<file path="src/rtl/stack_pkg.sv">
// Shared definitions for the stack sequencer: request opcodes, FSM states and
// the default interrupt vector location.
package stack_pkg;

  typedef enum logic [1:0] {
    OP_INT  = 2'b00,
    OP_CALL = 2'b01,
    OP_RET  = 2'b10,
    OP_RTI  = 2'b11
  } op_e;

  typedef enum logic [3:0] {
    StIdle,
    StCPush,
    StRRd,
    StRWb,
    StIPc,
    StIFlg,
    StIVrd,
    StIVwb,
    StTFrd,
    StTFwb,
    StTPrd,
    StTPwb
  } state_e;

  // Memory address holding the ISR entry address.
  localparam logic [7:0] INT_VEC_ADDR_DFLT = 8'h01;

endpackage

</file>
<file path="src/rtl/stack_sequencer.sv">
// Multi-cycle stack engine executing the memory side of CALL, RET, INT and RTI.
// Push: mem[SP] <- value, SP <- SP-1.  Pop: SP <- SP+1, value <- mem[SP].
// Ports:
//   clk, rstn                 clock, async active-low reset
//   req_valid/req_op/req_ready request handshake from decode
//   ret_addr, call_target, flags_in, sp_in  operands latched at accept
//   sp_we/sp_wdata            SP (R3) update
//   mem_*                     shared data-memory port (rdata one cycle after re)
//   pc_load/pc_value          PC load
//   flags_load/flags_value    CCR restore (RTI)
//   int_mask                  set on INT completion, cleared on RTI completion
//   busy, done                front-end stall, final-cycle pulse
module stack_sequencer
  import stack_pkg::*;
#(
  parameter int unsigned       ADDR_W       = 8,
  parameter int unsigned       DATA_W       = 8,
  parameter int unsigned       FLAG_W       = 4,
  parameter logic [ADDR_W-1:0] INT_VEC_ADDR = INT_VEC_ADDR_DFLT
) (
  input  logic              clk,
  input  logic              rstn,
  input  logic              req_valid,
  input  logic [1:0]        req_op,
  output logic              req_ready,
  input  logic [ADDR_W-1:0] ret_addr,
  input  logic [ADDR_W-1:0] call_target,
  input  logic [FLAG_W-1:0] flags_in,
  input  logic [ADDR_W-1:0] sp_in,
  output logic              sp_we,
  output logic [ADDR_W-1:0] sp_wdata,
  output logic [ADDR_W-1:0] mem_addr,
  output logic              mem_we,
  output logic              mem_re,
  output logic [DATA_W-1:0] mem_wdata,
  input  logic [DATA_W-1:0] mem_rdata,
  output logic              pc_load,
  output logic [ADDR_W-1:0] pc_value,
  output logic              flags_load,
  output logic [FLAG_W-1:0] flags_value,
  output logic              int_mask,
  output logic              busy,
  output logic              done
);

  state_e            r_state;
  logic [ADDR_W-1:0] r_sp;
  logic [ADDR_W-1:0] r_ret;
  logic [ADDR_W-1:0] r_tgt;
  logic [FLAG_W-1:0] r_flags;
  logic              r_int_mask;

  // r_sp holds SP as sampled at accept; each state applies its own offset,
  // so the operation kind is fully encoded in the state and needs no latch.
  always_ff @(posedge clk or negedge rstn) begin
    if (!rstn) begin
      r_state    <= StIdle;
      r_sp       <= '0;
      r_ret      <= '0;
      r_tgt      <= '0;
      r_flags    <= '0;
      r_int_mask <= 1'b0;
    end else begin
      unique case (r_state)
        StIdle: begin
          if (req_valid) begin
            r_sp    <= sp_in;
            r_ret   <= ret_addr;
            r_tgt   <= call_target;
            r_flags <= flags_in;
            unique case (req_op)
              OP_INT:  r_state <= StIPc;
              OP_CALL: r_state <= StCPush;
              OP_RET:  r_state <= StRRd;
              OP_RTI:  r_state <= StTFrd;
              default: r_state <= StIdle;
            endcase
          end
        end
        StCPush: r_state <= StIdle;
        StRRd:   r_state <= StRWb;
        StRWb:   r_state <= StIdle;
        StIPc:   r_state <= StIFlg;
        StIFlg:  r_state <= StIVrd;
        StIVrd:  r_state <= StIVwb;
        StIVwb: begin
          r_state    <= StIdle;
          r_int_mask <= 1'b1;
        end
        StTFrd:  r_state <= StTFwb;
        StTFwb:  r_state <= StTPrd;
        StTPrd:  r_state <= StTPwb;
        StTPwb: begin
          r_state    <= StIdle;
          r_int_mask <= 1'b0;
        end
        default: r_state <= StIdle;
      endcase
    end
  end

  always_comb begin
    sp_we       = 1'b0;
    sp_wdata    = '0;
    mem_addr    = '0;
    mem_we      = 1'b0;
    mem_re      = 1'b0;
    mem_wdata   = '0;
    pc_load     = 1'b0;
    pc_value    = '0;
    flags_load  = 1'b0;
    flags_value = '0;
    done        = 1'b0;
    unique case (r_state)
      StCPush: begin
        mem_we    = 1'b1;
        mem_addr  = r_sp;
        mem_wdata = DATA_W'(r_ret);
        sp_we     = 1'b1;
        sp_wdata  = r_sp - ADDR_W'(1);
        pc_load   = 1'b1;
        pc_value  = r_tgt;
        done      = 1'b1;
      end
      StRRd: begin
        mem_re   = 1'b1;
        mem_addr = r_sp + ADDR_W'(1);
        sp_we    = 1'b1;
        sp_wdata = r_sp + ADDR_W'(1);
      end
      StRWb: begin
        pc_load  = 1'b1;
        pc_value = ADDR_W'(mem_rdata);
        done     = 1'b1;
      end
      StIPc: begin
        mem_we    = 1'b1;
        mem_addr  = r_sp;
        mem_wdata = DATA_W'(r_ret);
        sp_we     = 1'b1;
        sp_wdata  = r_sp - ADDR_W'(1);
      end
      StIFlg: begin
        mem_we    = 1'b1;
        mem_addr  = r_sp - ADDR_W'(1);
        mem_wdata = DATA_W'(r_flags);
        sp_we     = 1'b1;
        sp_wdata  = r_sp - ADDR_W'(2);
      end
      StIVrd: begin
        mem_re   = 1'b1;
        mem_addr = INT_VEC_ADDR;
      end
      StIVwb: begin
        pc_load  = 1'b1;
        pc_value = ADDR_W'(mem_rdata);
        done     = 1'b1;
      end
      StTFrd: begin
        mem_re   = 1'b1;
        mem_addr = r_sp + ADDR_W'(1);
        sp_we    = 1'b1;
        sp_wdata = r_sp + ADDR_W'(1);
      end
      StTFwb: begin
        flags_load  = 1'b1;
        flags_value = mem_rdata[FLAG_W-1:0];
      end
      StTPrd: begin
        mem_re   = 1'b1;
        mem_addr = r_sp + ADDR_W'(2);
        sp_we    = 1'b1;
        sp_wdata = r_sp + ADDR_W'(2);
      end
      StTPwb: begin
        pc_load  = 1'b1;
        pc_value = ADDR_W'(mem_rdata);
        done     = 1'b1;
      end
      default: ;
    endcase
  end

  assign req_ready = (r_state == StIdle);
  assign busy      = (r_state != StIdle);
  assign int_mask  = r_int_mask;

endmodule

</file>
<file path="config.mk">
export PLATFORM = asap7
export DESIGN_NAME = stack_sequencer
export DESIGN_NICKNAME = d
export VERILOG_FILES = /design/src/rtl/stack_pkg.sv /design/src/rtl/stack_sequencer.sv
export SDC_FILE = /design/constraint.sdc
export NUM_CORES = 1
export LEC_CHECK = 0
export BUFFER_PORTS_ARGS = -buffer_cell BUFx2_ASAP7_75t_R
export CORE_AREA = 1 1 10.6 10.8
export CORNER = WC
export DETAILED_ROUTE_END_ITERATION = 10
export DIE_AREA = 0 0 11.6 11.8
export PLACE_DENSITY = 0.81
export SETUP_SLACK_MARGIN = 20.0
export SLEW_MARGIN = 15
export SYNTH_ARGS = -nofsm -noshare
export SYNTH_HDL_FRONTEND = slang
export SYNTH_SLANG_ARGS = --single-unit
</file>
<file path="constraint.sdc">
# times in ps, capacitances in fF
create_clock -name clk -period 1392 [get_ports clk]
set_clock_uncertainty 15 [all_clocks]
set_input_delay 417.6 -clock clk [delete_from_list [all_inputs] [get_ports clk]]
set_output_delay 417.6 -clock clk [all_outputs]
set_load 1 [all_outputs]
</file>
### Yosys cells after proc, flatten, opt, wreduce, memory -nomap -nowiden

Index checks and enable logic that the tools add are counted.

* register bits: 33
* input bits: 41
* output and inout port bits: 45

* reductions and logical operators: 12
* muxes and demuxes: 14
* equal/unequal tests: 15
* add/sub/neg operators: 4

Operators by type and width (number)
* $pmux W8 S5: 1
* $pmux W4 S8: 1
* $pmux W8 S2: 2
* $pmux W8 S4: 1
* $eq A4 B3 Y1 const B: 4
* $eq A4 B4 Y1 const B: 4
* $pmux W4 S4: 1
* $add A8 B1 Y8 const B: 1
* $add A8 B2 Y8 const B: 1
* $eq A4 B2 Y1 const B: 2
* $mux W4: 2
* $reduce_or A4 Y1: 2
* $sub A8 B1 Y8 const B: 1
* $sub A8 B2 Y8 const B: 1
* $reduce_or A3 Y1: 2
* $reduce_or A6 Y1: 1
* $mux W1: 5
* $eq A2 B2 Y1 const B: 2
* $eq A4 B1 Y1 const B: 1
* $logic_not A4 Y1: 1
* $reduce_bool A4 Y1: 1
* $reduce_or A2 Y1: 2
* $eq A2 B1 Y1 const B: 1
* $logic_not A2 Y1: 1
* 4 further kinds: 4

### Logic depth before layout (Yosys ltp)

Gate-level depths: netlist (run 1).

* depth in word-level cells: 4
* gate-level depth with buffers: 7

### Worst setup path after synthesis (run 1)

No wires, ideal clock.

* path type: input-to-output
* from: in mem_rdata[0]
* to: out pc_value[0]
* buffers on the path: 0
* arrival: 454.8 ps
* path slack: 504.6 ps
* stages: 1
* path through: AO22x1

* cells in the longest elaborated chain, start to end: 1

RTL lines
* start, declared: line stack_sequencer.sv:36 `input logic [DATA_W-1:0] mem_rdata,`
* $pmux W8 S2: line stack_sequencer.sv:114 `unique case (r_state)`
* end, declared: line stack_sequencer.sv:38 `output logic [ADDR_W-1:0] pc_value,`

No other way between the ends.

### Final worst setup path (run 1)

* from: reg r_sp[0]
* to: out sp_wdata[7]

* cells in the longest elaborated chain, start to end: 2
* elaborated cells between the ends (all ways): 5

RTL lines
* start, declared: line stack_sequencer.sv:47 `logic [ADDR_W-1:0] r_sp;`
* start signal, assigned: line stack_sequencer.sv:67 `r_sp <= sp_in;`
* $sub A8 B1 Y8 (tied with other cells): line stack_sequencer.sv:120, stack_sequencer.sv:141
* $pmux W8 S4 (*): line stack_sequencer.sv:114
* end, declared: line stack_sequencer.sv:31 `output logic [ADDR_W-1:0] sp_wdata,`

Every way passes the cells marked *; elsewhere a longest branch is shown, timed or not.

==> impl_metrics.py, run 1 <==
metrics = {
    "outcome": {
        "status": "complete, no violations",
    },
    "hold_path": {
        "holdPathEnd": "r_tgt[0]",
        "hold_path_class": "reg2reg",
        "hp-start": "r_tgt[0]",
        "hold-path-cell-count": 2,
    },
    "routing": {
        "drt_pre_antenna_iters": 6,
        "m3_wirelength_um": 408,
        "vias_per_cell": 6.812,
        "drt-m2-wl_um": 293,
        "drc": 0,
        "drt_wl_total_um": 868,
        "wl_m4_um": 121,
        "vias": 3365,
        "ant_nets": 0,
        "drtIter0Drc": 88,
        "wl_per_cell_um": 1.757,
    },
    "finish": {
        "drive_above_1_share_pct": 35.31,
        "nets": 462,
        "fin_util_pct": 52.28,
        "fill_cells": 498,
        "syn_to_final_growth_pct": 22.02,
        "diodes": 0,
    },
    "die": {
        "start_util_pct": 42.84,
        "die_w_um": 11.60,
        "core_um2": 92.90,
        "ios": 86,
        "rows": 36,
        "die-area_um2": 136.9,
        "die_h_um": 11.80,
    },
    "global_route": {
        "grt_pass1_vias": 3158,
        "grt_overflow": 0,
        "grt_pass1_wl_um": 1414,
        "grtUsageTotal_pct": 7.739,
        "grt_max_degree": 57,
    },
    "critical_path": {
        "ff2ff_setup_slack_ps": 864,
        "r2r-start": "r_state[1]",
        "cp.arrival_ps": 632,
        "worstPathMaxFanout": 16,
        "rr_worst_depth": 7,
        "worstSetupEndpointType": "primary output",
        "crit_top_cell": "BUFx2",
        "slowest_stage": "DFFASRHQNx1",
        "cp-start-kind": "flip-flop",
        "rr_endpoint": "r_sp[0]",
        "critPathMaxStageDelay_ps": 165,
        "crit_required_ps": 959,
        "crit_chain": "BUFx2 -> OR5x1 -> OR3x2 -> AO21x1 -> OA211x2 -> NAND2x2 -> BUFx2",
        "path_class": "reg2out",
        "cp-startpoint": "r_sp[0]",
    },
    "cts": {
        "cts_max_level": 2,
        "clock-sinks": 33,
        "clk_pin_slew_ps": 47,
        "root_buffer": "BUFx2",
        "postCtsHoldBufs": 0,
        "cts_tree": "built",
        "cts_buffers": 5,
        "cts_buffer_depth": 2,
        "cts_resized": 0,
        "clkLatencyLatePin_ps": 75,
        "cts_setup_buffers": 0,
    },
    "synthesis": {
        "synthCells": 321,
        "ys.flop_type": "DFFASRHQNx1",
        "ys_async_sr_fraction_pct": 100.0,
        "synth_cell_type_count": 39,
        "synth_area_leaders": "DFFASRHQNx1 (31%), AO21x1 (11%), NOR2x1 (8.4%)",
        "synth_area_um2": 39.80,
        "ys_ff_latch": 33,
        "synth_top_cell_area_share_pct": 31.43,
        "yosysSeqAreaShare_pct": 31.43,
        "syn_avg_cell_area_um2": 0.1240,
        "ys_warn_count": 1,
        "synth_area_leader_cell": "DFFASRHQNx1",
    },
    "timing": {
        "fmax_mhz": 939.4,
        "rsz0062_at_grt": "false",
        "period_needed_ps": 1064,
        "final-setup-viol-count": 0,
        "fin_crit_sh_pct": 76.47,
        "tightest_slew_ps": 259.0,
        "finalHoldViolations": 0,
        "slew_headroom_pct": 19.06,
        "drv_slew": 0,
        "fin_setup_tns_ps": 0,
    },
    "power": {
        "p_per_area_nw_per_um2": 4341,
        "ir_drop_uv": 1218,
        "leakagePower_nw": 512.4,
    },
    "run": {
        "cap_violations": 0,
    },
    "place": {
        "port_buffers": 85,
        "dpl.hpwl_um": 652.3,
        "gp_congestion": 0.5816,
    },
}
-- cell type report --
class / instances / area, µm² / share of cell area [%]
inverter: 28 / 1.225 / 2.522
tap: 72 / 2.100 / 4.323
tie: 33 / 1.443 / 2.972
clock buffer: 7 / 0.6124 / 1.261
clock inverter: 1 / 0.07290 / 0.1501
multi-input combinational: 230 / 23.53 / 48.45
sequential: 33 / 12.51 / 25.76
timing repair buffer: 90 / 7.071 / 14.56
-- how the worst max path moves through the flow --
stage	to	depth (start not counted)
after detailed placement	sp_wdata[7]	7
after floorplan	pc_value[0]	1
after global routing	sp_wdata[7]	7
after CTS	sp_wdata[7]	7
after global placement	sp_wdata[7]	7
final	sp_wdata[7]	7
-- flip-flops by register name, indices dropped and copies added (netlist names) --
name / cells
r_state: 4
r_sp: 8
int_mask: 1
r_ret: 8
r_flags: 4
r_tgt: 8
-- layout by cell type, fill, tap and decap left out, types with 2 or more instances in the layout --
| cell | count |
|---|---|
| BUFx2 | 93 |
| AO21x1 | 52 |
| NOR2x1 | 38 |
| DFFASRHQNx1 | 33 |
| TIEHIx1 | 33 |
| INVx1 | 28 |
| AND2x2 | 18 |
| AND3x1 | 15 |
| NAND2x1 | 14 |
| OA21x2 | 10 |
| OR3x1 | 9 |
| AOI21x1 | 8 |
| AO22x1 | 8 |
| OAI21x1 | 7 |
| AO32x1 | 5 |
| OAI22x1 | 5 |
| XOR2x2 | 4 |
| OA211x2 | 4 |
| AND4x1 | 4 |
| XNOR2x2 | 3 |
| OR2x2 | 3 |
| AOI211x1 | 3 |
| OR4x1 | 2 |
| NOR3x1 | 2 |
| MAJx2 | 2 |
| AO221x1 | 2 |
| OA33x2 | 2 |
| NAND2x2 | 2 |
| BUFx16f | 2 |
-- power breakdown --
part | switching [mW] | internal [mW]
Clock | 0.00732 | 0.00554
Sequential | 0.0187 | 0.0369
Combinational | 0.0674 | 0.0745
Total | 0.0934 | 0.117
-- per-stage QoR --
step | setup WS, ps | instances | power (mW) | instance area (µm²) | hold slack [ps]
global route | 302.7 | 494 | 0.2206 | 48.57 | 101.4
detailed placement | 421.2 | 484 | 0.1955 | 47.24 | 98.86
floorplan | 504.6 | 353 | 0.1693 | 41.20 | 93.65
global placement | 433.0 | 484 | 0.1935 | 47.24 | 98.80
CTS | 326.2 | 492 | 0.2084 | 47.92 | 98.49
finish | 327.5 | 494 | 0.2108 | 48.57 | 96.59
-- Yosys cell counts, types with 5 or more instances --
master	count
INVx1	28
NOR2x1	38
BUFx2	17
AO32x1	5
OAI21x1	7
AOI21x1	8
NAND2x1	14
AND2x2	18
AO22x1	8
AND3x1	15
DFFASRHQNx1	33
AO21x1	52
BUFx3	8
OAI22x1	5
OR3x1	9
OA21x2	10
-- cell families (layout without fill, tap and decap cells) --
kind of cell / count (synthesis) / in the layout / share of synthesized area (%)
AND/OR/NAND/NOR: 111 / 111 / 25.64
AO/OA/AOI/OAI: 110 / 110 / 30.00
buffers and inverters: 57 / 126 / 9.341
flip-flops: 33 / 33 / 31.43
XOR/XNOR: 7 / 7 / 2.821
adder cells (fa/ha/maj): 2 / 2 / 0.6593
other: 1 / 33 / 0.1099
-- layer usage --
metal / up-vias / part of all wire [%] / track usage, %
M1: 1277 / - / -
M2: 1745 / 34 / 16.54
M3: 293 / 47 / 15.21
M4: 50 / 14 / 3.518
M5: 0 / 5.2 / 2.789
M6: 0 / 0 / 0
M7: - / 0 / 0
-- critical path, delay by kind of cell (launching register included) --
kind                   cells  cell delay, ps
buffers and inverters      2             121
flip-flops                 1             165
AND/OR/NAND/NOR            3             164
AO/OA/AOI/OAI              2             105
Power figures use the tool's default switching activity.
==> run 2, diff against run 1 <==
==> constraint.sdc (replaced) <==
# times in ps, capacitances in fF
create_clock -name clk -period 1060 [get_ports clk]
set_clock_uncertainty 15 [all_clocks]
set_input_delay 318 -clock clk [delete_from_list [all_inputs] [get_ports clk]]
set_output_delay 318 -clock clk [all_outputs]
set_load 1 [all_outputs]
==> run 2 against run 1 <==
  * Power increased by 29%
  * Sequential power increased by 35%
  * Largest cell class unchanged
  * First-iteration DRC count decreased by 36%
  * Combinational power increased by 27%
  * Clock-buffer cell count decreased by 1
  * Wire length decreased by 2.4%
  * Die area unchanged
==> impl_metrics.py, run 2 (synthesis gave the netlist of run 1 again) <==
metrics = {
    "global_route": {
        "grtUsagem2_pct": 15.47,
        "grt_pass1_wl_um": 1373,
        "grt_pass1_vias": 3102,
        "use_m3_pct": 15.56,
        "top_usage_layer": "M3",
        "grtUsageTotal_pct": 7.504,
        "grt_overflow": 0,
        "grt_max_degree": 40,
        "use_m4_pct": 3.431,
    },
    "finish": {
        "nets": 460,
        "fill_cells": 507,
        "drive_above_1_share_pct": 35.00,
        "fin_util_pct": 51.63,
        "syn_to_final_growth_pct": 20.51,
        "diodes": 0,
        "seqCellArea_um2": 12.51,
        "multi_input_area_um2": 23.53,
        "instances_no_fill": 492,
        "layout_common_cells": "BUFx2 (92), AO21x1 (52), NOR2x1 (38)",
        "layout_commonest_cell": "BUFx2",
        "reg_top3": "r_ret: 8 flops, r_sp: 8 flops, r_tgt: 8 flops",
    },
    "cts": {
        "clock-sinks": 33,
        "postCtsHoldBufs": 0,
        "cts_tree": "built",
        "clkLatencyLatePin_ps": 75,
        "cts_setup_buffers": 0,
        "cts_max_level": 2,
        "clk_pin_slew_ps": 49,
        "cts_buffer_depth": 2,
        "root_buffer": "BUFx2",
        "cts_buffers": 5,
        "cts_resized": 0,
    },
    "timing": {
        "rsz0062_at_grt": "false",
        "final-setup-viol-count": 0,
        "whs_ps": 97.10,
        "finalHoldViolations": 0,
        "fin_setup_tns_ps": 0,
        "slew_headroom_pct": 21.04,
        "tightest_slew_ps": 252.7,
        "drv_slew": 0,
        "setup_ws_ps": 110.7,
        "period_needed_ps": 949.3,
        "fin_crit_sh_pct": 89.55,
        "fmax_mhz": 1053,
    },
    "critical_path": {
        "cp-start-kind": "flip-flop",
        "crit_chain": "AND2x2 -> NAND2x1 -> AO32x1 -> AO21x1 -> NAND2x2 -> BUFx2",
        "worstSetupEndpointType": "primary output",
        "path_class": "reg2out",
        "worstPathMaxFanout": 18,
        "rr_endpoint": "r_sp[0]",
        "critPathMaxStageDelay_ps": 182,
        "cp.arrival_ps": 616,
        "r2r-start": "r_state[3]",
        "crit_required_ps": 727,
        "ff2ff_setup_slack_ps": 363,
        "rr_worst_depth": 6,
        "slowest_stage": "DFFASRHQNx1",
    },
    "routing": {
        "drt_pre_antenna_iters": 4,
        "vias": 3230,
        "vias_per_cell": 6.565,
        "drtIter0Drc": 56,
        "wl_per_cell_um": 1.722,
        "drc": 0,
        "ant_nets": 0,
        "drt_wl_total_um": 847,
    },
    "power": {
        "p_per_area_nw_per_um2": 5670,
        "leakagePower_nw": 489.8,
        "ir_drop_uv": 1633,
    },
    "place": {
        "placed_cells": 484,
        "pre_cts_ws_ps": 204.3,
        "dpl.hpwl_um": 658.1,
        "port_buffers": 85,
        "gp_congestion": 0.5585,
    },
    "hold_path": {
        "holdPathEnd": "r_tgt[3]",
        "hp-start": "r_tgt[3]",
        "hold-path-cell-count": 2,
        "hold_path_class": "reg2reg",
    },
    "die": {
        "core_um2": 92.90,
        "ios": 86,
        "die_h_um": 11.80,
        "die-area_um2": 136.9,
        "start_util_pct": 42.84,
        "die_w_um": 11.60,
        "rows": 36,
    },
    "run": {
        "cap_violations": 0,
    },
    "outcome": {
        "status": "complete, no violations",
    },
}
==> run 2: changes by cell type in the layout (fill, tap and decap cells not counted), sizes merged <==
cell	change
BUF	-3
INV	+1
==> run 2: layout make-up <==
type	count	area share (%)
clock inverter	2	0.3343
tap	72	4.377
timing repair buffer	88	13.47
tie	33	3.009
multi-input combinational	230	49.06
clock buffer	6	1.125
sequential	33	26.08
inverter	28	2.553
==> run 2: per-layer routing <==
layer  wire (µm)  part of all wire (%)
M7             0                     0
M2           296                    35
M4           101                    12
M6             0                     0
M5            38                   4.5
M3           410                    48
==> run 2: how the worst max path moves through the flow <==
stage                           from          end  slack [ps]  cells after the start
after CTS                 r_state[3]  sp_wdata[7]         108                      6
final                     r_state[3]  sp_wdata[7]         111                      6
after floorplan              r_sp[4]  sp_wdata[7]         338                      6
after detailed placement  r_state[3]  sp_wdata[7]         204                      6
after global placement    r_state[3]  sp_wdata[7]         216                      6
after global routing      r_state[3]  sp_wdata[7]          87                      6
==> run 2: critical path: cells and delay by family, from the launching register on <==
kind            cells  cell delay (ps)
buf+inv             1               30
simple gates        3              214
flops               1              182
compound gates      2              108
==> run 2: stage by stage <==
stage,total power [mW],cell area (µm²)
final,0.2720,47.97
after global routing,0.2849,47.97
after CTS,0.2730,47.97
after detailed placement,0.2561,47.27
after global placement,0.2535,47.27
after floorplan,0.2221,41.20
==> run 2: power by group <==
part | leakage, nW | switching [mW] | total (mW) | internal [mW]
sequential | 75.6 | 0.0265 | 0.0750 | 0.0484
clock | 10.5 | 0.00986 | 0.0168 | 0.00696
combinational | 404 | 0.0852 | 0.180 | 0.0945
total | 490 | 0.122 | 0.272 | 0.150
==> run 3, diff against run 2 <==
--- a/config.mk
+++ b/config.mk
@@ -10,6 +10,7 @@
 export CORNER = WC
 export DETAILED_ROUTE_END_ITERATION = 10
 export DIE_AREA = 0 0 11.6 11.8
+export GPL_TIMING_DRIVEN = 1
 export PLACE_DENSITY = 0.81
 export SETUP_SLACK_MARGIN = 20.0
 export SLEW_MARGIN = 15
==> constraint.sdc (replaced) <==
# times in ps, capacitances in fF
create_clock -name clk -period 1210 [get_ports clk]
set_clock_uncertainty 15 [all_clocks]
set_input_delay 363 -clock clk [delete_from_list [all_inputs] [get_ports clk]]
set_output_delay 363 -clock clk [all_outputs]
set_load 1 [all_outputs]
==> run 3 against run 2 <==
  * Non-clock buffer count stayed put
  * First-iteration DRC count grew 8.9%
  * Cell count did not move
  * Wire length grew 0.47%
  * Utilization is 0.20 points higher
  * Combinational power is 12% lower
  * Die area unchanged
  * Sequential power decreased by 13%
  * Critical path depth stayed put
  * Global-route usage grew 0.22 points
  * Worst setup slack improved by 120 ps
  * Clock power is 10% higher
  * Largest cell class unchanged
  * Highest routed layer unchanged
==> impl_metrics.py, run 3 (synthesis gave the netlist of run 1 again) <==
metrics = {
    "routing": {
        "drtIter0Drc": 61,
        "drt_wl_total_um": 851,
        "wl_per_cell_um": 1.730,
        "vias": 3193,
        "drc": 0,
        "vias_per_cell": 6.490,
        "drt_pre_antenna_iters": 3,
        "ant_nets": 0,
    },
    "critical_path": {
        "r2r-start": "r_state[3]",
        "critPathMaxStageDelay_ps": 175,
        "slowest_stage": "DFFASRHQNx1",
        "ff2ff_setup_slack_ps": 529,
        "rr_endpoint": "r_sp[5]",
        "cp-start-kind": "flip-flop",
        "crit_family": "simple AND/OR/NAND/NOR gates",
        "cp.arrival_ps": 603,
        "worstSetupEndpointType": "primary output",
        "cp_num_buf_inv": 1,
        "worstPathMaxFanout": 17,
        "rr_worst_depth": 6,
        "path_class": "reg2out",
        "cp-startpoint": "r_state[1]",
        "crit_chain": "AND2x2 -> NAND2x1 -> AO32x1 -> AO21x1 -> NAND2x2 -> BUFx2",
        "crit_required_ps": 832,
    },
    "cts": {
        "clkLatencyLatePin_ps": 74,
        "cts_resized": 0,
        "clk_pin_slew_ps": 45,
        "cts_buffer_depth": 2,
        "postCtsHoldBufs": 0,
        "cts_setup_buffers": 0,
        "root_buffer": "BUFx2",
        "clock-sinks": 33,
        "cts_tree": "built",
        "cts_buffers": 5,
        "cts_max_level": 2,
    },
    "place": {
        "dpl.hpwl_um": 657.5,
        "port_buffers": 85,
        "gp_congestion": 0.5685,
        "dpl_cell_area_um2": 47.24,
    },
    "global_route": {
        "grtUsageTotal_pct": 7.724,
        "use_m4_pct": 3.257,
        "use_m3_pct": 15.72,
        "grt_pass1_vias": 3101,
        "top_usage_layer": "M2",
        "grt_pass1_wl_um": 1411,
        "grt_max_degree": 40,
        "grt_overflow": 0,
        "grtUsagem2_pct": 16.85,
    },
    "hold_path": {
        "holdPathEnd": "r_tgt[2]",
        "hp-start": "r_tgt[2]",
        "hold_path_class": "reg2reg",
        "hold-path-cell-count": 2,
    },
    "timing": {
        "final-setup-viol-count": 0,
        "fmax_mhz": 1020,
        "finalHoldViolations": 0,
        "period_needed_ps": 980.8,
        "fin_setup_tns_ps": 0,
        "fin_crit_sh_pct": 81.06,
        "whs_ps": 98.21,
        "rsz0062_at_grt": "false",
        "slew_headroom_pct": 21.57,
        "tightest_slew_ps": 251.0,
        "drv_slew": 0,
    },
    "die": {
        "start_util_pct": 42.84,
        "ios": 86,
        "die-area_um2": 136.9,
        "rows": 36,
        "die_h_um": 11.80,
        "core_um2": 92.90,
        "die_w_um": 11.60,
    },
    "finish": {
        "reg_top3": "r_ret: 8 flops, r_sp: 8 flops, r_tgt: 8 flops",
        "fin_area_um2": 48.16,
        "fill_cells": 508,
        "multi_input_area_um2": 23.53,
        "syn_to_final_growth_pct": 20.99,
        "layout_commonest_cell": "BUFx2",
        "drive_above_1_share_pct": 35.00,
        "nets": 460,
        "diodes": 0,
        "seqCellArea_um2": 12.51,
        "layout_common_cells": "BUFx2 (92), AO21x1 (52), NOR2x1 (38)",
    },
    "power": {
        "p_per_area_nw_per_um2": 5023,
        "leakagePower_nw": 493.5,
        "ir_drop_uv": 1482,
    },
    "outcome": {
        "status": "complete, no violations",
    },
    "run": {
        "cap_violations": 0,
    },
}
-- run 3: cell types whose count changed in the layout (fill, tap and decap cells not counted), sizes merged --
| cell | delta |
|---|---|
| INV | -2 |
| BUF | +2 |
-- run 3: worst max path at each step --
stage,to,depth (start not counted),slack [ps]
floorplan,pc_value[0],1,432
global placement,sp_wdata[7],6,325
detailed placement,sp_wdata[7],6,319
CTS,sp_wdata[7],6,225
global route,mem_addr[7],6,202
finish,sp_wdata[7],6,229
-- run 3: layer usage --
metal	wire (µm)	share of wire, %
M7	0	0
M6	0	0
M4	102	12
M5	35	4.1
M3	411	48
M2	301	35
-- run 3: where the power goes --
group	total (mW)	switching (mW)	leakage (nW)	internal [mW]
Clock	0.0185	0.00819	15.6	0.0103
Sequential	0.0651	0.0226	75.6	0.0424
Combinational	0.158	0.0753	402	0.0826
Total	0.242	0.106	493	0.135
-- run 3: worst register-to-register path: stages, from the launching register on --
cell	delay (ps)
DFFASRHQNx1	143
BUFx2	88
AND3x1	66
AND3x1	140
BUFx3	135
NOR2x1	52
AO21x1	39
-- run 3: area by class of cell --
| class | count | share of cell area, % |
|---|---|---|
| multi-input combinational | 230 | 48.86 |
| sequential | 33 | 25.98 |
| timing repair buffer | 88 | 13.35 |
| tap | 72 | 4.360 |
| tie | 33 | 2.997 |
| inverter | 28 | 2.543 |
| clock buffer | 8 | 1.907 |
-- run 3: stage by stage --
stage,cells,util [%],total power [mW],setup WS (ps)
2_1_floorplan,353,-,0.1947,431.8
3_3_place_gp,484,50.85,0.2220,325.0
3_5_place_dp,484,50.85,0.2242,319.3
4_1_cts,492,51.84,0.2428,225.2
5_1_grt,492,51.84,0.2536,201.8
6_report,492,51.84,0.2419,229.2
